<file path="config.mk">
export PLATFORM = ihp-sg13g2
export DESIGN_NAME = traffic_phase_controller
export DESIGN_NICKNAME = d
export VERILOG_FILES = /design/src/rtl/tl_pkg.sv /design/src/rtl/tl_lane_counter.sv /design/src/rtl/traffic_phase_controller.sv
export SDC_FILE = /design/constraint.sdc
export NUM_CORES = 1
export LEC_CHECK = 0
export BUFFER_PORTS_ARGS = -buffer_cell sg13g2_buf_1
export CORE_ASPECT_RATIO = 0.5
export CORE_UTILIZATION = 45
export CTS_CLUSTER_DIAMETER = 150
export DETAILED_ROUTE_END_ITERATION = 16
export GPL_TIMING_DRIVEN = 1
export PLACE_DENSITY = 0.68
export SLEW_MARGIN = 20
export SYNTH_ARGS = -nofsm -noshare
export SYNTH_HDL_FRONTEND = slang
export SYNTH_SLANG_ARGS = --single-unit
export TNS_END_PERCENT = 1
</file>
<file path="constraint.sdc">
create_clock -name clk -period 2.41 [get_ports clk]
set_input_delay 0.482 -clock clk [delete_from_list [all_inputs] [get_ports clk]]
set_output_delay 0.482 -clock clk [all_outputs]
set_load 0.1 [all_outputs]
</file>
<file path="src/rtl/tl_pkg.sv">
// +----------------------------------------------------------------------+
// | Module   : tl_pkg                                                    |
// | Purpose  : Shared types, phase encodings, light codes and the        |
// |            config legality helper for the traffic phase controller.  |
// | Revision : 1.0  initial release                                      |
// +----------------------------------------------------------------------+
`default_nettype none

package tl_pkg;

   // Seconds value shown on a lane display
   typedef logic [6:0] time_t;

   // Controller phases; encoding is visible on the phase output
   typedef enum logic [2:0] {
      IDLE = 3'd0,
      G1R2 = 3'd1,
      Y1R2 = 3'd2,
      R1G2 = 3'd3,
      R1Y2 = 3'd4
   } phase_e;

   // One-hot light codes {R,Y,G}
   localparam logic [2:0] L_RED = 3'b100;
   localparam logic [2:0] L_YEL = 3'b010;
   localparam logic [2:0] L_GRN = 3'b001;
   localparam logic [2:0] L_OFF = 3'b000;

   // Mirrors the system-wide time limits
   localparam int MIN_TIME = 0;
   localparam int MAX_TIME = 99;

   typedef struct packed {
      time_t g;
      time_t y;
      time_t r;
   } times_t;

   // Sum is formed at 8 bits so a 7-bit overflow can never alias a legal red time
   function automatic logic cfg_legal(input times_t t);
      logic [7:0] sum;
      sum = {1'b0, t.g} + {1'b0, t.y};
      return (t.g > time_t'(MIN_TIME)) && (t.y > time_t'(MIN_TIME)) &&
             (sum == {1'b0, t.r}) && (t.r <= time_t'(MAX_TIME));
   endfunction

endpackage

`default_nettype wire

</file>
<file path="src/rtl/tl_lane_counter.sv">
// +----------------------------------------------------------------------+
// | Module   : tl_lane_counter                                           |
// | Purpose  : Per-lane seconds display: synchronous load with priority  |
// |            over a gated decrement, plus a "showing 1" flag.          |
// | Revision : 1.0  initial release                                      |
// +----------------------------------------------------------------------+
`default_nettype none

module tl_lane_counter
   import tl_pkg::*;
#(
   parameter time_t RESET_VAL = 7'd30
)(
   input  logic  clk,
   input  logic  reset,
   input  logic  load,
   input  time_t load_val,
   input  logic  dec,
   output time_t value,
   output logic  is_one
);

   time_t value_q, value_d;

   // Load wins over decrement; the controller never decrements from 1
   always_comb begin
      value_d = value_q;
      if (load) begin
         value_d = load_val;
      end else if (dec) begin
         value_d = value_q - 7'd1;
      end
   end

   // Display register
   always_ff @(posedge clk) begin
      if (reset) begin
         value_q <= RESET_VAL;
      end else begin
         value_q <= value_d;
      end
   end

   assign value  = value_q;
   assign is_one = (value_q == 7'd1);

endmodule

`default_nettype wire

</file>
<file path="src/rtl/traffic_phase_controller.sv">
// +----------------------------------------------------------------------+
// | Module   : traffic_phase_controller                                  |
// | Purpose  : Normal-mode two-lane phase sequencer with shadowed,       |
// |            handshake-loaded green/yellow/red times applied only at   |
// |            a cycle boundary.                                         |
// | Options  : TLC_FLASH_EN - flashing yellow, blank displays in IDLE    |
// | Revision : 1.0  initial release                                      |
// +----------------------------------------------------------------------+
`default_nettype none

module traffic_phase_controller
   import tl_pkg::*;
#(
   parameter int DEF_GREEN  = 25,
   parameter int DEF_YELLOW = 5,
   parameter int DEF_RED    = 30
)(
   input  logic       clk,
   input  logic       reset,
   input  logic       tick,
   input  logic       run,
   input  logic       cfg_valid,
   input  logic [6:0] cfg_green,
   input  logic [6:0] cfg_yellow,
   input  logic [6:0] cfg_red,
   output logic       cfg_ready,
   output logic       cfg_err,
   output logic [2:0] light1,
   output logic [2:0] light2,
   output logic [6:0] timeLane1,
   output logic [6:0] timeLane2,
   output logic [2:0] phase
);

   localparam times_t DEF_TIMES = '{g: time_t'(DEF_GREEN),
                                    y: time_t'(DEF_YELLOW),
                                    r: time_t'(DEF_RED)};

   phase_e     state_q, state_d;
   times_t     active_q, active_d;
   times_t     shadow_q, shadow_d;
   logic       pend_q, pend_d;
   logic       cfg_ready_q, cfg_ready_d;
   logic       cfg_err_q, cfg_err_d;
   logic [2:0] light1_q, light1_d;
   logic [2:0] light2_q, light2_d;

   logic       cfg_accept;
   logic       boundary;
   logic       load1, load2, dec;
   time_t      load1_val, load2_val;
   time_t      cnt1, cnt2;
   logic       one1, one2;
   logic [2:0] idle_light;
   time_t      idle_time;
   times_t     proposal;

   assign proposal = '{g: cfg_green, y: cfg_yellow, r: cfg_red};

   // Config handshake: sample only when no pulse was issued last cycle
   always_comb begin
      shadow_d    = shadow_q;
      cfg_ready_d = 1'b0;
      cfg_err_d   = 1'b0;
      cfg_accept  = 1'b0;
      if (cfg_valid && !cfg_ready_q && !cfg_err_q) begin
         if (cfg_legal(proposal)) begin
            shadow_d    = proposal;
            cfg_ready_d = 1'b1;
            cfg_accept  = 1'b1;
         end else begin
            cfg_err_d   = 1'b1;
         end
      end
   end

`ifdef TLC_FLASH_EN
   logic flash_q, flash_d;

   // Flash phase: forced on while sequencing so IDLE entry starts lit
   always_comb begin
      flash_d = flash_q;
      if (state_q != IDLE) begin
         flash_d = 1'b1;
      end else if (tick) begin
         flash_d = ~flash_q;
      end
   end

   // Flash phase register
   always_ff @(posedge clk) begin
      if (reset) begin
         flash_q <= 1'b1;
      end else begin
         flash_q <= flash_d;
      end
   end

   assign idle_light = flash_d ? L_YEL : L_OFF;
   assign idle_time  = '0;
`else
   assign idle_light = L_RED;
   assign idle_time  = active_q.r;
`endif

   // Phase sequencing, boundary time swap, display loads and light decode
   always_comb begin
      state_d   = state_q;
      boundary  = 1'b0;
      load1     = 1'b0;
      load2     = 1'b0;
      load1_val = '0;
      load2_val = '0;
      dec       = 1'b0;
      light1_d  = L_RED;
      light2_d  = L_RED;

      if (!run) begin
         state_d = IDLE;
      end else begin
         case (state_q)
            IDLE: begin
               state_d  = G1R2;
               boundary = 1'b1;
            end
            G1R2: if (tick && one1) state_d = Y1R2;
            Y1R2: if (tick && one1) state_d = R1G2;
            R1G2: if (tick && one2) state_d = R1Y2;
            R1Y2: if (tick && one2) begin
               state_d  = G1R2;
               boundary = 1'b1;
            end
            default: state_d = IDLE;
         endcase
      end

      // A proposal accepted this same cycle lands in pend, not in active
      active_d = (boundary && pend_q) ? shadow_q : active_q;
      pend_d   = cfg_accept | (pend_q & ~boundary);

      if (state_d == IDLE) begin
         load1     = 1'b1;
         load2     = 1'b1;
         load1_val = idle_time;
         load2_val = idle_time;
      end else if (state_d != state_q) begin
         load1 = 1'b1;
         load2 = 1'b1;
         case (state_d)
            G1R2:    begin load1_val = active_d.g; load2_val = active_d.r; end
            R1G2:    begin load1_val = active_d.r; load2_val = active_d.g; end
            default: begin load1_val = active_d.y; load2_val = active_d.y; end
         endcase
      end else begin
         dec = tick;
      end

      case (state_d)
         IDLE:    begin light1_d = idle_light; light2_d = idle_light; end
         G1R2:    begin light1_d = L_GRN;      light2_d = L_RED;      end
         Y1R2:    begin light1_d = L_YEL;      light2_d = L_RED;      end
         R1G2:    begin light1_d = L_RED;      light2_d = L_GRN;      end
         R1Y2:    begin light1_d = L_RED;      light2_d = L_YEL;      end
         default: begin light1_d = L_RED;      light2_d = L_RED;      end
      endcase
   end

   // Controller state and registered outputs
   always_ff @(posedge clk) begin
      if (reset) begin
         state_q     <= IDLE;
         active_q    <= DEF_TIMES;
         shadow_q    <= DEF_TIMES;
         pend_q      <= 1'b0;
         cfg_ready_q <= 1'b0;
         cfg_err_q   <= 1'b0;
         light1_q    <= L_RED;
         light2_q    <= L_RED;
      end else begin
         state_q     <= state_d;
         active_q    <= active_d;
         shadow_q    <= shadow_d;
         pend_q      <= pend_d;
         cfg_ready_q <= cfg_ready_d;
         cfg_err_q   <= cfg_err_d;
         light1_q    <= light1_d;
         light2_q    <= light2_d;
      end
   end

   tl_lane_counter #(.RESET_VAL(time_t'(DEF_RED))) u_lane1 (
      .clk      (clk),
      .reset    (reset),
      .load     (load1),
      .load_val (load1_val),
      .dec      (dec),
      .value    (cnt1),
      .is_one   (one1)
   );

   tl_lane_counter #(.RESET_VAL(time_t'(DEF_RED))) u_lane2 (
      .clk      (clk),
      .reset    (reset),
      .load     (load2),
      .load_val (load2_val),
      .dec      (dec),
      .value    (cnt2),
      .is_one   (one2)
   );

   assign cfg_ready = cfg_ready_q;
   assign cfg_err   = cfg_err_q;
   assign light1    = light1_q;
   assign light2    = light2_q;
   assign timeLane1 = cnt1;
   assign timeLane2 = cnt2;
   assign phase     = state_q;

endmodule

`default_nettype wire
</file>
==> results_dict.tcl <==
set metrics [dict create \
    cellLeakagePower_nw 518 \
    drt-metal2-wl_mm 7.65 \
    p_int_w 0.00257 \
    final_cells 671 \
    dp_hpwl_mm 12.5 \
    holdWs_ns 0.303 \
    grt_pass1_vias 3986 \
    fin_nets 687 \
    drv_fanout 1 \
    synth.top_cell.area_share 0.409 \
    hold_viol 0 \
    worstSetupStartpointType "primary input" \
    ys_warn_count 1 \
    grt_max_degree 17 \
    dieArea_um2 29300 \
    p_sw_w 0.000610 \
    htreeDepth 4 \
    numPortBuffers 50 \
    ys_ff_latch 68 \
    syn_avg_cell_area_um2 15.3 \
    initial_core_util 0.473 \
    clock_sinks 68 \
    r2r-start "u_lane2.value[2]$_SDFFE_PP1P_" \
    cts_tree "built" \
    drt_wl_total_mm 15.8 \
    cts_buffers 17 \
    min_path_cells 2 \
    synth_area_leaders "dfrbpq_1 41%, a21oi_1 6.5%, mux2_1 5.6%, a21o_1 4.2%, nand3_1 2.9%" \
    vias_per_cell 5.80 \
    slew_headroom 0.828 \
    min_path_type "reg2reg" \
    status "finished with violations" \
    required_ns 2.58 \
    ctsHoldBuffers 0 \
    drive_gt1_frac 0.0492 \
    grt_pass1_wl_mm 24.9 \
    slew_violations 0 \
    worstMarginPinSlew_ns 0.431 \
    violations "max-fanout violations" \
    p_sw_frac 0.192 \
    antenna_found_initial 0 \
    fp.dieW_um 225 \
    rows 24 \
    regArea_um2 3330 \
    drt_iter0_drc 209 \
    pre_cts_ws_ns 0.209 \
    min_to "pend_q$_SDFF_PP0_" \
    clk_pin_slew_ns 0.03 \
    power.density_nw_per_um2 333 \
    yosysTopAreaCell "dfrbpq_1" \
    grt_setup_unrepaired "no" \
    multi_input_area_um2 4080 \
    layout_commonest_cell "buf_1" \
    setup-tns-final_ns 0 \
    clockPowerShare 0.447 \
    crit_arrival_ns 2.08 \
    most-common-layout-cells "85 x buf_1, 68 x dfrbpq_1, 68 x tiehi, 58 x a21oi_1, 43 x inv_1" \
    finalSetupViolations 0 \
    chipHeight_um 130 \
    cts_resized 0 \
    grt_use_total 0.0729 \
    pwr-share-comb 0.081 \
    fin_crit_sh 0.795 \
    highest_layer "Metal4" \
    final_util 0.555 \
    syn-cell-area_um2 8140 \
    dp_cells 642 \
    vias 3894 \
    min_from "pend_q$_SDFF_PP0_" \
    area_growth_pct 17.2 \
    yosysSeqAreaShare 0.409 \
    place.gp.congestion 0.496 \
    postCtsSetupRepairBufs 0 \
    pwr-share-seq 0.472 \
    r2r_end "u_lane1.value[3]$_SDFFE_PP1P_" \
    dr_wl_metal4_um 249 \
    peakVddDrop_mv 4.22 \
    metal3WireLength_mm 7.89 \
    worstSetupEndpointType "flop" \
    num_io_pins 51 \
    antenna_cells 0 \
    fill_cells 1009 \
    synth.distinct_cells 32 \
    worstRegToRegCells 8 \
    clockBufferDepth 2 \
    min_period_ns 1.92 \
    critPathMaxFanout 8 \
    core-area_um2 17200 \
    cap_violations 0 \
    synthCells 531 \
    ant_nets 0 \
    clock_latency_ns 0.29 \
    fin_skew_ns 0.00363 \
    taps 0 \
    overflow 0 \
    root_buffer "buf_8" \
    setup.worst_path.class "in2reg" \
    r2r_slack_ns 0.57 \
    fmax_mhz 522 \
    drc 0 \
    drtPass1Iterations 4 \
    wl_per_cell_um 23.5 \
    fin_ws_ns 0.493 \
]
[layer usage]
layer,track usage,vias to the layer above
Metal1,-,2097
Metal2,0.163,1724
Metal3,0.131,73
Metal4,0,0
Metal5,0,-
[cells in the mapped netlist]
cell,number
dfrbpq_1,68
a21oi_1,58
nor2_1,32
inv_1,31
nand2_1,30
a21o_1,27
nand3_1,26
mux2_1,25
o21ai_1,24
a22oi_1,21
and2_1,21
or2_1,21
buf_1,15
nor3_1,15
nand2b_1,14
xnor2_1,13
buf_2,12
or3_1,12
a21oi_2,10
buf_4,10
nor4_1,10
a221oi_1,6
nor2b_1,5
or4_1,5
buf_8,4
nor3_2,4
xor2_1,3
and3_1,2
buf_16,2
nand3b_1,2
nand4_1,2
tiehi,1
[power groups by stage]
stage / combinational, W / clock (W) / sequential, W
6_report: 0.000258 / 0.00142 / 0.00150
5_1_grt: 0.000283 / 0.00150 / 0.00150
4_1_cts: 0.000255 / 0.00145 / 0.00150
3_5_place_dp: 0.000254 / 0 / 0.00151
3_3_place_gp: 0.000251 / 0 / 0.00151
2_1_floorplan: 0.000161 / 0 / 0.00156
[cell families after synthesis]
logic type / synth area share
flops: 0.409
other cells: 0.000892
buf+inv: 0.0881
simple gates: 0.227
xor+xnor: 0.0285
mux: 0.0558
compound gates: 0.190
[registers in the layout (all words and copies together) (netlist names)]
register and count:
light2 3, pend_q 1, phase 3, cfg_ready 1, u_lane2.value 7, u_lane1.value 7
shadow_q 21, light1 3, active_q 14, idle_time 7, cfg_err 1
[cell type report]
type                    instances  area share
multi-input cells             388       0.428
tie cells                      68      0.0517
clock buffers                  17      0.0786
clock inverters                12     0.00685
inverters                      31      0.0177
repair buffers                 87      0.0681
flip-flops and latches         68       0.349
[critical path, stage by stage]
cell	delay, ns
buf_1	0.11
a22oi_1	0.17
nor3_2	0.19
or3_1	0.14
nand4_1	0.14
a221oi_1	0.32
buf_8	0.16
buf_1	0.16
a21o_1	0.15
a21oi_1	0.06
[worst max-delay path by stage]
stage	start	endpoint	slack [ns]	cells past startpoint
2_1_floorplan	u_lane2.value[0]$_SDFFE_PP0P_	u_lane1.value[5]$_SDFFE_PP0P_	0.62	9
3_3_place_gp	cfg_yellow[6]	shadow_q[11]$_SDFFE_PP0P_	0.26	10
3_5_place_dp	cfg_green[0]	shadow_q[12]$_SDFFE_PP0P_	0.21	10
4_1_cts	cfg_green[0]	shadow_q[11]$_SDFFE_PP0P_	0.51	10
5_1_grt	cfg_green[0]	shadow_q[13]$_SDFFE_PP0P_	0.33	10
6_report	cfg_green[0]	shadow_q[11]$_SDFFE_PP0P_	0.49	10
[stage by stage]
stage,total power [W],cell area [µm²]
after floorplan,0.00172,8620
after global placement,0.00176,8720
after detailed placement,0.00176,8720
after CTS,0.00320,9540
after global routing,0.00328,9540
final,0.00318,9540
Note: power is estimated with default switching activity, not from simulation.
